### src/rtl/hc138_arb_pkg.sv
// Shared types and constants for the HC138 chip-select arbiter.
// The decoder enable triple is ordered {g1, g2a_n, g2b_n}.
package hc138_arb_pkg;

    typedef enum logic [1:0] {
        ST_IDLE    = 2'd0,
        ST_SETUP   = 2'd1,
        ST_ACTIVE  = 2'd2,
        ST_RECOVER = 2'd3
    } state_t;

    localparam logic [2:0] DEC_OFF = 3'b011;
    localparam logic [2:0] DEC_ON  = 3'b100;

    function automatic int max3(input int x, input int y, input int z);
        int m;
        m = (x > y) ? x : y;
        return (m > z) ? m : z;
    endfunction

endpackage

### src/rtl/hc138_cs_arbiter_rr_pick8.sv
// Rotate-priority encoder: returns the first set request at or after ptr,
// wrapping modulo 8.
module rr_pick8 (
    input  logic [7:0] req,
    input  logic [2:0] ptr,
    output logic       valid,
    output logic [2:0] idx
);

    logic [2:0] cand;

    // Walk from the farthest offset down so the nearest hit is assigned last.
    always_comb begin
        valid = 1'b0;
        idx   = ptr;
        cand  = ptr;
        for (int i = 7; i >= 0; i--) begin
            cand = ptr + 3'(i);
            if (req[cand]) begin
                valid = 1'b1;
                idx   = cand;
            end
        end
    end

endmodule

### src/rtl/hc138_cs_arbiter.sv
// Round-robin chip-select scheduler driving one 74HC138 decoder with
// address setup, bounded hold and recovery; all outputs registered.
//
//  state   | meaning
//  --------+--------------------------------------------------------------
//  IDLE    | decoder off, waiting for any request
//  SETUP   | address and grant valid, decoder still off
//  ACTIVE  | decoder enabled, selected output low
//  RECOVER | decoder off, address held, grant dropped
module hc138_cs_arbiter
    import hc138_arb_pkg::*;
#(
    parameter int SETUP_CYCLES   = 1,
    parameter int MAX_HOLD       = 16,
    parameter int RECOVER_CYCLES = 1
) (
    input  logic       clk,
    input  logic       rst_n,
    input  logic [7:0] req,
    output logic [7:0] grant,
    output logic [2:0] a,
    output logic       g1,
    output logic       g2a_n,
    output logic       g2b_n,
    output logic       busy
);

    localparam int CNT_W = $clog2(max3(SETUP_CYCLES, MAX_HOLD, RECOVER_CYCLES) + 1);
    localparam logic [CNT_W-1:0] SETUP_LAST = CNT_W'(SETUP_CYCLES - 1);
    localparam logic [CNT_W-1:0] HOLD_LAST  = CNT_W'(MAX_HOLD - 1);
    localparam logic [CNT_W-1:0] REC_LAST   = CNT_W'(RECOVER_CYCLES - 1);

    state_t           state_q, state_d;
    logic [CNT_W-1:0] cnt_q, cnt_d;
    logic [2:0]       rr_ptr_q, rr_ptr_d;
    logic [2:0]       a_q, a_d;
    logic [7:0]       grant_q, grant_d;
    logic [2:0]       dec_q, dec_d;
    logic             busy_q, busy_d;
    logic             pick_valid;
    logic [2:0]       pick_idx;

    rr_pick8 u_pick (
        .req  (req),
        .ptr  (rr_ptr_q),
        .valid(pick_valid),
        .idx  (pick_idx)
    );

    // a_q doubles as the current winner: it is loaded at arbitration and held until IDLE.
    always_comb begin
        state_d  = state_q;
        cnt_d    = cnt_q;
        rr_ptr_d = rr_ptr_q;
        a_d      = a_q;
        grant_d  = grant_q;
        case (state_q)
            ST_IDLE: begin
                if (pick_valid) begin
                    state_d = ST_SETUP;
                    a_d     = pick_idx;
                    grant_d = 8'd1 << pick_idx;
                    cnt_d   = '0;
                end
            end
            ST_SETUP: begin
                if (!req[a_q]) begin
                    state_d  = ST_RECOVER;
                    grant_d  = '0;
                    rr_ptr_d = a_q + 3'd1;
                    cnt_d    = '0;
                end else if (cnt_q == SETUP_LAST) begin
                    state_d = ST_ACTIVE;
                    cnt_d   = '0;
                end else begin
                    cnt_d = cnt_q + CNT_W'(1);
                end
            end
            ST_ACTIVE: begin
                if (!req[a_q] || cnt_q == HOLD_LAST) begin
                    state_d  = ST_RECOVER;
                    grant_d  = '0;
                    rr_ptr_d = a_q + 3'd1;
                    cnt_d    = '0;
                end else begin
                    cnt_d = cnt_q + CNT_W'(1);
                end
            end
            ST_RECOVER: begin
                if (cnt_q == REC_LAST) begin
                    state_d = ST_IDLE;
                    cnt_d   = '0;
                end else begin
                    cnt_d = cnt_q + CNT_W'(1);
                end
            end
            default: state_d = ST_IDLE;
        endcase
        dec_d  = (state_d == ST_ACTIVE) ? DEC_ON : DEC_OFF;
        busy_d = (state_d != ST_IDLE);
    end

    always_ff @(posedge clk or negedge rst_n) begin
        if (!rst_n) begin
            state_q  <= ST_IDLE;
            cnt_q    <= '0;
            rr_ptr_q <= '0;
            a_q      <= '0;
            grant_q  <= '0;
            dec_q    <= DEC_OFF;
            busy_q   <= 1'b0;
        end else begin
            state_q  <= state_d;
            cnt_q    <= cnt_d;
            rr_ptr_q <= rr_ptr_d;
            a_q      <= a_d;
            grant_q  <= grant_d;
            dec_q    <= dec_d;
            busy_q   <= busy_d;
        end
    end

    assign grant = grant_q;
    assign a     = a_q;
    assign busy  = busy_q;
    assign {g1, g2a_n, g2b_n} = dec_q;

endmodule

### config.mk
export PLATFORM = asap7
export DESIGN_NAME = hc138_cs_arbiter
export DESIGN_NICKNAME = d
export VERILOG_FILES = /design/src/rtl/hc138_arb_pkg.sv /design/src/rtl/hc138_cs_arbiter_rr_pick8.sv /design/src/rtl/hc138_cs_arbiter.sv
export SDC_FILE = /design/constraint.sdc
export NUM_CORES = 1
export LEC_CHECK = 0
export ABC_CLOCK_PERIOD_IN_PS = 350
export BUFFER_PORTS_ARGS = -buffer_cell BUFx4_ASAP7_75t_R
export CAP_MARGIN = 20
export CORE_ASPECT_RATIO = 1.25
export CORE_MARGIN = 1
export CORE_UTILIZATION = 45
export CORNER = BC
export CTS_CLUSTER_SIZE = 14
export DETAILED_ROUTE_END_ITERATION = 16
export PLACE_DENSITY = 0.65
export REMOVE_ABC_BUFFERS = 1
export SLEW_MARGIN = 20
export SYNTH_ARGS = -nofsm -noshare
export SYNTH_HDL_FRONTEND = slang
export SYNTH_SLANG_ARGS = --single-unit
### constraint.sdc
# times in ps, capacitances in fF
create_clock -name clk -period 350 [get_ports clk]
set_input_delay 35 -clock clk [delete_from_list [all_inputs] [get_ports clk]]
set_output_delay 35 -clock clk [all_outputs]
set_load 0.5 [all_outputs]
==> reports/qor.yml, run 1 <==
worst_setup_path:
  crit_chain: "BUFx3, OR2x6, XNOR2x1, OR3x2, OA211x2, OR3x1, AO21x1, AOI221x1, AND2x2, AO21x2"
  data_required_time_of_the_worst_path_ps: 374
  worst-setup-path-type: "register to register"
  crit_path_max_incr_delay_ps: 43
  worst_ep_arrival_time_ps: 328
  worst_path_maximum_fanout: 38
  setup.worst_path.end_class: "register"
  critical_path.startpoint_type: "register"
  critPathSlowestCell: "DFFASRHQNx1"
floorplan:
  die_span_x_um: 9.61
  area_of_the_placeable_core_um2: 69.4
  die_height_um: 11.5
  num_io_pins: 25
  rows: 34
  initial_core_util: 0.469
  die-area_um2: 111
timing:
  fmax_ghz: 3.28
  finalCritPeriodShare: 0.871
  report.final.slew_viol_count: 0
  hold_viol: 0
  slew_headroom: 0.725
  finalSetupViolations: 0
  fin_skew_ps: 3.85
  grt_setup_unrepaired: "false"
  min_period_ps: 305
  worst_pin_slew_ps: 88.1
  totalNegativeSetupSlack_ps: 0
  postLayoutSetupSlackWorst_ps: 45.1
routing:
  detail_route.wirelength.m2_um: 239
  postRouteWirelength_um: 629
  number_of_detailed_routing_iterations_run_before_antenna_repair: 4
  remaining_drc_errors: 0
  routed-wl-m3_um: 338
  drt-vias-per-instance: 6.64
  route.vias.total: 2450
  drt_first_iter_violations: 56
  wl_per_cell_um: 1.70
  route.antenna.remaining_nets: 0
  m4WireLength_um: 40
cells_and_area:
  syn_to_final_growth_pct: 13.4
  fin_nets: 313
  antenna_cells: 0
  drive_gt1_frac: 0.349
  fillers: 413
logic_synthesis:
  seq_area_frac_synth: 0.279
  post_synthesis_cell_area_um2: 32.6
  yosysWarningCount: 1
  synth_ff_type: "DFFASRHQNx1"
  synth_cell_type_count: 38
  synth_area_per_cell_um2: 0.125
  synth_register_bits: 24
  synthArstFlopShare: 1.00
  post_synth_inst_count: 261
cts:
  clkSinkCount: 24
  cts_root_buffer: "BUFx2"
  cts-resized-gates: 0
  numCtsBuffers: 3
  path_clk_slew_ps: 30
  cts_post_setup_buffers_inserted: 0
  cts_tree: "built"
  cts-hold-fix-buffers: 0
  worst_skew_pair.late_latency_ps: 36
  cts_buffer_depth: 2
  cts_htree_levels: 1
place:
  dp_hpwl_um: 514
  gpl.final_weighted_congestion: 0.543
  placement.io_buffers: 24
  pre_cts_slack_ps: 57.7
power:
  p_leak_nw: 20.3
  powerDensity_mw_per_mm2: 32100
  vdd_drop_max_v: 0.00544
grt:
  grt_use_total: 0.0719
  grt_pass1_vias: 2284
  grt_max_degree: 39
  globalRouteOverflowTotal: 0
  first_pass_grt_wire_length_mm: 1.04
job:
  maxCapViolations: 0
worst_hold_path:
  hold_class: "input port to asynchronous set/reset pin"
status:
  run_status: "complete, no violations"
==> layout make-up <==
cell class | instances | area (um^2) | share of cell area
Sequential cell | 24 | 9.10 | 0.246
Multi-Input combinational cell | 190 | 20.4 | 0.553
Clock buffer | 3 | 0.219 | 0.00592
Timing Repair Buffer | 27 | 2.71 | 0.0735
Inverter | 33 | 1.46 | 0.0395
Tie cell | 24 | 1.05 | 0.0284
Tap cell | 68 | 1.98 | 0.0537
==> cell usage after synthesis, drive strengths merged (6+ instances only) <==
cell       instances  area share
OR3               15       0.041
OAI21              8       0.029
DFFASRHQN         24        0.28
OR2                6       0.019
BUF               13       0.048
XNOR2              8       0.041
OA211             23       0.082
OA21              19       0.060
NOR2               8       0.021
AND2              15       0.046
AO21              20       0.055
NAND2             28       0.075
INV               33       0.045
AO32               9       0.032
==> flip-flops by register name, summed over array words and instances, names as in the netlist <==
signal,flops
a,3
dec_q,2
state_q,2
cnt_q,5
grant,8
rr_ptr_q,3
busy,1
==> routing by layer <==
metal  share of wire  GRT usage
M2              0.38      0.159
M3              0.54      0.159
M4             0.064     0.0106
M5             0.017     0.0180
M6                 0          0
M7                 0          0
==> cells by family (layout without fill, tap and decap cells) <==
group	after synthesis	in the layout	synth area share
AOI/OAI and AO/OA	92	92	0.315
and+or+nand+nor	88	88	0.261
buffers and inverters	46	63	0.0927
DFF	24	24	0.279
xor gates and xnor gates	10	10	0.0511
other	1	24	0.00134
==> critical path: cells and delay by family, from the launching register on <==
kind            cells  cell delay [ps]
simple gates        4              104
compound gates      4               80
flops               1               43
buf+inv             1               33
xor+xnor            1               18
==> where the power goes <==
part / switching [W] / internal [W]
Clock: 0.0000305 / 0.0000118
Sequential: 0.0000449 / 0.000153
Combinational: 0.000479 / 0.000464
==> cell usage in the layout (no fill, tap or decap), types with 2 or more instances in the layout <==
cell / count
OA211x2: 23
AO221x1: 5
NAND2x1: 28
AOI211x1: 2
INVx1: 32
AND4x1: 5
AND2x4: 3
XOR2x2: 2
AO21x2: 2
XNOR2x1: 4
AOI21x1: 5
OAI21x1: 8
AND2x2: 12
OR4x1: 3
BUFx3: 3
BUFx2: 3
OR3x1: 14
AND3x1: 3
BUFx4: 24
OR2x2: 5
NOR2x1: 8
OA21x2: 19
XNOR2x2: 4
TIEHIx1: 24
AO32x1: 9
DFFASRHQNx1: 24
AO21x1: 18
==> path summary, 6_finish.rpt <==
kind | from | end | slack, ps | depth (start not counted)
setup / recovery | rr_ptr_q[1]$_DFFE_PN0P_ | a[2]$_DFFE_PN0P_ | 45 | 10
hold / removal | rst_n | cnt_q[0]$_DFFE_PN0P_ | 0.7 | 1
max in group asynchronous | rst_n | dec_q[1]$_DFF_PN1_ | 321 | 1
setup reg to reg | rr_ptr_q[1]$_DFFE_PN0P_ | a[2]$_DFFE_PN0P_ | 45 | 10
min in group clk | grant[0]$_DFFE_PN0P_ | grant[0]$_DFFE_PN0P_ | 47 | 2
hold reg to reg | grant[0]$_DFFE_PN0P_ | grant[0]$_DFFE_PN0P_ | 47 | 2
==> metrics by stage <==
step | util | hold slack [ps] | std cells | total power (W) | instance area [um^2]
3_5_place_dp | 0.529 | 43.6 | 366 | 0.00114 | 36.7
2_1_floorplan | - | 9.21 | 271 | 0.00101 | 32.0
6_report | 0.532 | 0.658 | 369 | 0.00118 | 36.9
5_1_grt | 0.532 | 0.377 | 369 | 0.00123 | 36.9
3_3_place_gp | 0.529 | 43.5 | 366 | 0.00114 | 36.7
4_1_cts | 0.532 | 1.46 | 369 | 0.00118 | 36.9
No activity file was read; power rests on OpenSTA's default activity.
==> run 2: changes to the inputs <==
--- a/config.mk
+++ b/config.mk
@@ -8,7 +8,7 @@
 export ABC_CLOCK_PERIOD_IN_PS = 350
 export BUFFER_PORTS_ARGS = -buffer_cell BUFx4_ASAP7_75t_R
 export CAP_MARGIN = 20
-export CORE_ASPECT_RATIO = 1.25
+export CORE_ASPECT_RATIO = 0.7
 export CORE_MARGIN = 1
 export CORE_UTILIZATION = 45
 export CORNER = BC
==> reports/qor.yml, run 2 (synthesized netlist as in run 1, its figures left out) <==
status:
  run_status: "complete, no violations"
cells_and_area:
  layout.cells.non_filler: 356
  layout.core_utilization: 0.517
  syn_to_final_growth_pct: 12.7
  area_used_by_multi_input_combinational_logic_um2: 20.4
  seqCellArea_um2: 9.10
  most-common-layout-cells: "INVx1 (32), NAND2x1 (28), DFFASRHQNx1 (24), TIEHIx1 (24), BUFx4 (24)"
  flip_flop_count_of_the_largest_register_after_layout: 8
  fillers: 399
  fin_nets: 315
  drive_gt1_frac: 0.355
  mostFrequentLayoutCell: "INVx1"
  antenna_cells: 0
routing:
  route.antenna.remaining_nets: 0
  drt-vias-per-instance: 7.23
  number_of_detailed_routing_iterations_run_before_antenna_repair: 2
  drt_first_iter_violations: 100
  routed-wl-m3_um: 271
  detail_route.wirelength.m2_um: 280
  wl_per_cell_um: 1.79
  route.vias.total: 2575
  postRouteWirelength_um: 636
  remaining_drc_errors: 0
  m4WireLength_um: 67
worst_setup_path:
  worst_path_maximum_fanout: 38
  timing.rr.start: "rr_ptr_q[1]$_DFFE_PN0P_"
  worstRegToRegCells: 10
  worst-setup-path-type: "register to register"
  setup.worst_path.end_class: "register"
  critical_path.startpoint_type: "register"
  data_required_time_of_the_worst_path_ps: 376
  worstSetupEndpoint: "a[2]$_DFFE_PN0P_"
  reg2reg_to: "a[2]$_DFFE_PN0P_"
  worstSetupStartpoint: "rr_ptr_q[1]$_DFFE_PN0P_"
  worst_setup_slack_for_register_to_register_paths_ps: 46
  worst_ep_arrival_time_ps: 330
grt:
  grt_pass1_vias: 2195
  grt_use_total: 0.0718
  first_pass_grt_wire_length_mm: 1.04
  globalRouteOverflowTotal: 0
  grt_max_degree: 39
timing:
  grt_setup_unrepaired: "false"
  slew_headroom: 0.709
  finalSetupViolations: 0
  fin_hold_ws_ps: 9.48
  fmax_ghz: 3.29
  min_period_ps: 304
  report.final.slew_viol_count: 0
  worst_pin_slew_ps: 93.0
  totalNegativeSetupSlack_ps: 0
  finalCritPeriodShare: 0.869
  hold_viol: 0
  fin_skew_ps: 3.57
place:
  dp_hpwl_um: 504
  dpl.cell_count: 351
  placement.io_buffers: 24
  gpl.final_weighted_congestion: 0.547
cts:
  cts-resized-gates: 0
  cts_post_setup_buffers_inserted: 0
  cts_tree: "built"
  cts_buffer_depth: 2
  worst_skew_pair.late_latency_ps: 37
  cts-hold-fix-buffers: 1
  clkSinkCount: 24
  path_clk_slew_ps: 32
  cts_htree_levels: 1
  cts_root_buffer: "BUFx2"
  numCtsBuffers: 3
floorplan:
  die_height_um: 9.12
  die_span_x_um: 12.2
  rows: 26
  die-area_um2: 111
  initial_core_util: 0.459
  num_io_pins: 25
  area_of_the_placeable_core_um2: 70.9
power:
  powerDensity_mw_per_mm2: 32500
  p_leak_nw: 20.5
  power.total_w: 0.00119
  vdd_drop_max_v: 0.00993
worst_hold_path:
  hold_class: "input port to asynchronous set/reset pin"
job:
  maxCapViolations: 0
==> run 2: changes by cell type in the layout (fill, tap and decap cells not counted) <==
cell	previous run	this run
INVx3	0	1
BUFx3	3	4
BUFx2	3	4
==> run 2: layout make-up <==
| type | instances | share of cell area |
|---|---|---|
| clock buffer | 3 | 0.00596 |
| clock inverter | 1 | 0.00199 |
| inverter | 33 | 0.0397 |
| multi-input combinational | 190 | 0.556 |
| sequential | 24 | 0.248 |
| tap | 52 | 0.0413 |
| tie | 24 | 0.0286 |
| timing repair buffer | 29 | 0.0783 |
==> run 2: how the worst min path moves through the flow <==
stage	from	to
after floorplan	rst_n	dec_q[1]$_DFF_PN1_
after global placement	rst_n	grant[1]$_DFFE_PN0P_
after detailed placement	rst_n	grant[1]$_DFFE_PN0P_
after CTS	rst_n	grant[1]$_DFFE_PN0P_
after global routing	rst_n	grant[1]$_DFFE_PN0P_
final	rst_n	grant[1]$_DFFE_PN0P_
==> run 2: critical path, cell delays in order (launching register included) <==
cell and delay [ps]:
DFFASRHQNx1 43, BUFx3 30, OR2x6 33, XNOR2x1 18
OR3x2 30, OA211x2 28, OR3x1 23, AO21x1 19
AOI221x1 23, AND2x2 19, AO21x2 11
==> run 2: metrics by stage <==
| step | worst slack [ps] | area [um^2] |
|---|---|---|
| 6_report | 45.8 | 36.7 |
| 3_5_place_dp | 57.8 | 36.3 |
| 4_1_cts | 53.5 | 36.7 |
| 5_1_grt | 40.9 | 36.7 |
| 2_1_floorplan | 19.7 | 32.0 |
| 3_3_place_gp | 61.2 | 36.3 |
==> run 2: report_power, final <==
part            total, W  switching [W]  internal (W)
combinational   0.000952       0.000486      0.000466
sequential      0.000193      0.0000402      0.000153
clock          0.0000470      0.0000335     0.0000135
==> run 2: layer usage <==
metal,GRT usage,vias to the layer above,share of wire
M3,0.123,160,0.43
M5,0.0131,0,0.024
M4,0.0204,17,0.11
M1,-,981,-
M6,0,0,0
M7,0,-,0
M2,0.192,1417,0.44
==> run 3: changes to the inputs <==
--- a/config.mk
+++ b/config.mk
@@ -12,10 +12,12 @@
 export CORE_MARGIN = 1
 export CORE_UTILIZATION = 45
 export CORNER = BC
+export CTS_CLUSTER_DIAMETER = 30
 export CTS_CLUSTER_SIZE = 14
 export DETAILED_ROUTE_END_ITERATION = 16
 export PLACE_DENSITY = 0.65
 export REMOVE_ABC_BUFFERS = 1
+export SKIP_LAST_GASP = 1
 export SLEW_MARGIN = 20
 export SYNTH_ARGS = -nofsm -noshare
 export SYNTH_HDL_FRONTEND = slang
==> constraint.sdc (replaced) <==
# times in ps, capacitances in fF
create_clock -name clk -period 350 [get_ports clk]
set_input_delay 17.5 -clock clk [delete_from_list [all_inputs] [get_ports clk]]
set_output_delay 17.5 -clock clk [all_outputs]
set_load 0.5 [all_outputs]
==> reports/qor.yml, run 3 (synthesized netlist as in run 1, its figures left out) <==
routing:
  route.antenna.remaining_nets: 0
  route.vias.total: 2498
  number_of_detailed_routing_iterations_run_before_antenna_repair: 4
  remaining_drc_errors: 0
  drt_first_iter_violations: 104
  wl_per_cell_um: 1.79
  drt-vias-per-instance: 6.96
  postRouteWirelength_um: 642
timing:
  report.final.slew_viol_count: 0
  fmax_ghz: 3.29
  worst_pin_slew_ps: 91.2
  finalCritPeriodShare: 0.868
  hold_viol: 0
  totalNegativeSetupSlack_ps: 0
  fin_skew_ps: 3.54
  grt_setup_unrepaired: "false"
  finalSetupViolations: 0
  min_period_ps: 304
  slew_headroom: 0.715
grt:
  grt_use_total: 0.0724
  globalRouteOverflowTotal: 0
  global_route.usage.m3: 0.126
  first_pass_grt_wire_length_mm: 1.04
  groute.layer.m4.usage: 0.0204
  grt_max_degree: 39
  global_route.usage.m2: 0.192
  busiest_layer: "M2"
  grt_pass1_vias: 2204
worst_setup_path:
  timing.rr.start: "rr_ptr_q[1]$_DFFE_PN0P_"
  worst-setup-path-type: "register to register"
  worstRegToRegCells: 10
  worst_ep_arrival_time_ps: 329
  data_required_time_of_the_worst_path_ps: 376
  worstSetupEndpoint: "a[2]$_DFFE_PN0P_"
  setup.worst_path.end_class: "register"
  crit_chain: "BUFx3, OR2x6, XNOR2x1, OR3x2, OA211x2, OR3x1, AO21x1, AOI221x1, AND2x2, AO21x2"
  worstSetupStartpoint: "rr_ptr_q[1]$_DFFE_PN0P_"
  worst_path_maximum_fanout: 38
  critical_path.startpoint_type: "register"
  reg2reg_to: "a[2]$_DFFE_PN0P_"
  worst_setup_slack_for_register_to_register_paths_ps: 46
  crit_path_max_incr_delay_ps: 43
  critPathSlowestCell: "DFFASRHQNx1"
place:
  placement.io_buffers: 24
  gpl.final_weighted_congestion: 0.547
  dp_hpwl_um: 504
cts:
  numCtsBuffers: 3
  path_clk_slew_ps: 32
  cts-resized-gates: 0
  cts_root_buffer: "BUFx2"
  worst_skew_pair.late_latency_ps: 37
  cts_htree_levels: 1
  cts_tree: "built"
  cts_buffer_depth: 2
  clkSinkCount: 24
worst_hold_path:
  hold_class: "input port to asynchronous set/reset pin"
job:
  maxCapViolations: 0
floorplan:
  rows: 26
  num_io_pins: 25
  die_span_x_um: 12.2
  area_of_the_placeable_core_um2: 70.9
  die_height_um: 9.12
  initial_core_util: 0.459
  die-area_um2: 111
cells_and_area:
  flip_flop_count_of_the_largest_register_after_layout: 8
  fin_nets: 318
  antenna_cells: 0
  fillers: 398
  most-common-layout-cells: "INVx1 (32), NAND2x1 (28), DFFASRHQNx1 (24), TIEHIx1 (24), BUFx4 (24)"
  syn_to_final_growth_pct: 13.3
  drive_gt1_frac: 0.362
  mostFrequentLayoutCell: "INVx1"
  area_used_by_multi_input_combinational_logic_um2: 20.4
  seqCellArea_um2: 9.10
  layout.core_utilization: 0.521
power:
  vdd_drop_max_v: 0.00991
  p_leak_nw: 20.6
  powerDensity_mw_per_mm2: 32300
status:
  run_status: "complete, no violations"
[run 3: cell types whose count changed in the layout (fill, tap and decap cells not counted), sizes merged]
cell / before / now
BUF: 32 / 35
[run 3: layout make-up]
cell class,count,share of cell area
Clock buffer,3,0.00593
Clock inverter,1,0.00198
Inverter,33,0.0395
Multi-Input combinational cell,190,0.553
Sequential cell,24,0.247
Tap cell,52,0.0411
Tie cell,24,0.0284
Timing Repair Buffer,32,0.0838
[run 3: worst max-delay path: cells and delay by family (launching register included)]
kind / cells / cell delay (ps)
compound gates: 4 / 82
xor+xnor: 1 / 18
buf+inv: 1 / 31
flops: 1 / 43
simple gates: 4 / 104
[run 3: power breakdown]
group / internal [W] / total (W) / switching [W]
sequential: 0.000153 / 0.000193 / 0.0000401
clock: 0.0000134 / 0.0000467 / 0.0000333
combinational: 0.000467 / 0.000951 / 0.000484
[run 3: how the worst min path moves through the flow]
stage                     startpoint                    to  slack [ps]  cells after the start
after global placement         rst_n  grant[1]$_DFFE_PN0P_          26                      1
after global routing           rst_n    dec_q[1]$_DFF_PN1_           4                      4
after CTS                      rst_n    dec_q[1]$_DFF_PN1_           4                      4
after floorplan                rst_n    dec_q[1]$_DFF_PN1_          -8                      0
after detailed placement       rst_n  grant[1]$_DFFE_PN0P_          26                      1
final                          rst_n    dec_q[1]$_DFF_PN1_           5                      4
[run 3: stage by stage]
stage / cells / setup slack (ps) / total power, W / instance area [um^2] / hold slack, ps
2_1_floorplan: 271 / 19.7 / 0.00101 / 32.0 / -8.29
3_3_place_gp: 351 / 61.2 / 0.00114 / 36.3 / 26.0
3_5_place_dp: 351 / 57.8 / 0.00114 / 36.3 / 26.0
4_1_cts: 359 / 53.5 / 0.00119 / 36.9 / 3.64
5_1_grt: 359 / 40.5 / 0.00124 / 36.9 / 4.31
6_report: 359 / 46.2 / 0.00119 / 36.9 / 4.78
[run 3: metal layers]
metal,wire length (um),share of wire,vias up
M2,284,0.44,1354
M3,276,0.43,141
M7,0,0,-
M1,-,-,986
M5,17,0.026,0
M4,64,0.10,17
M6,0,0,0
[run 3: timing repair]
action	in CTS	in global routing
endpoints found under the setup margin	0	0
setup buffers	0	0
hold endpoints to repair	24	0
hold buffers	4	0
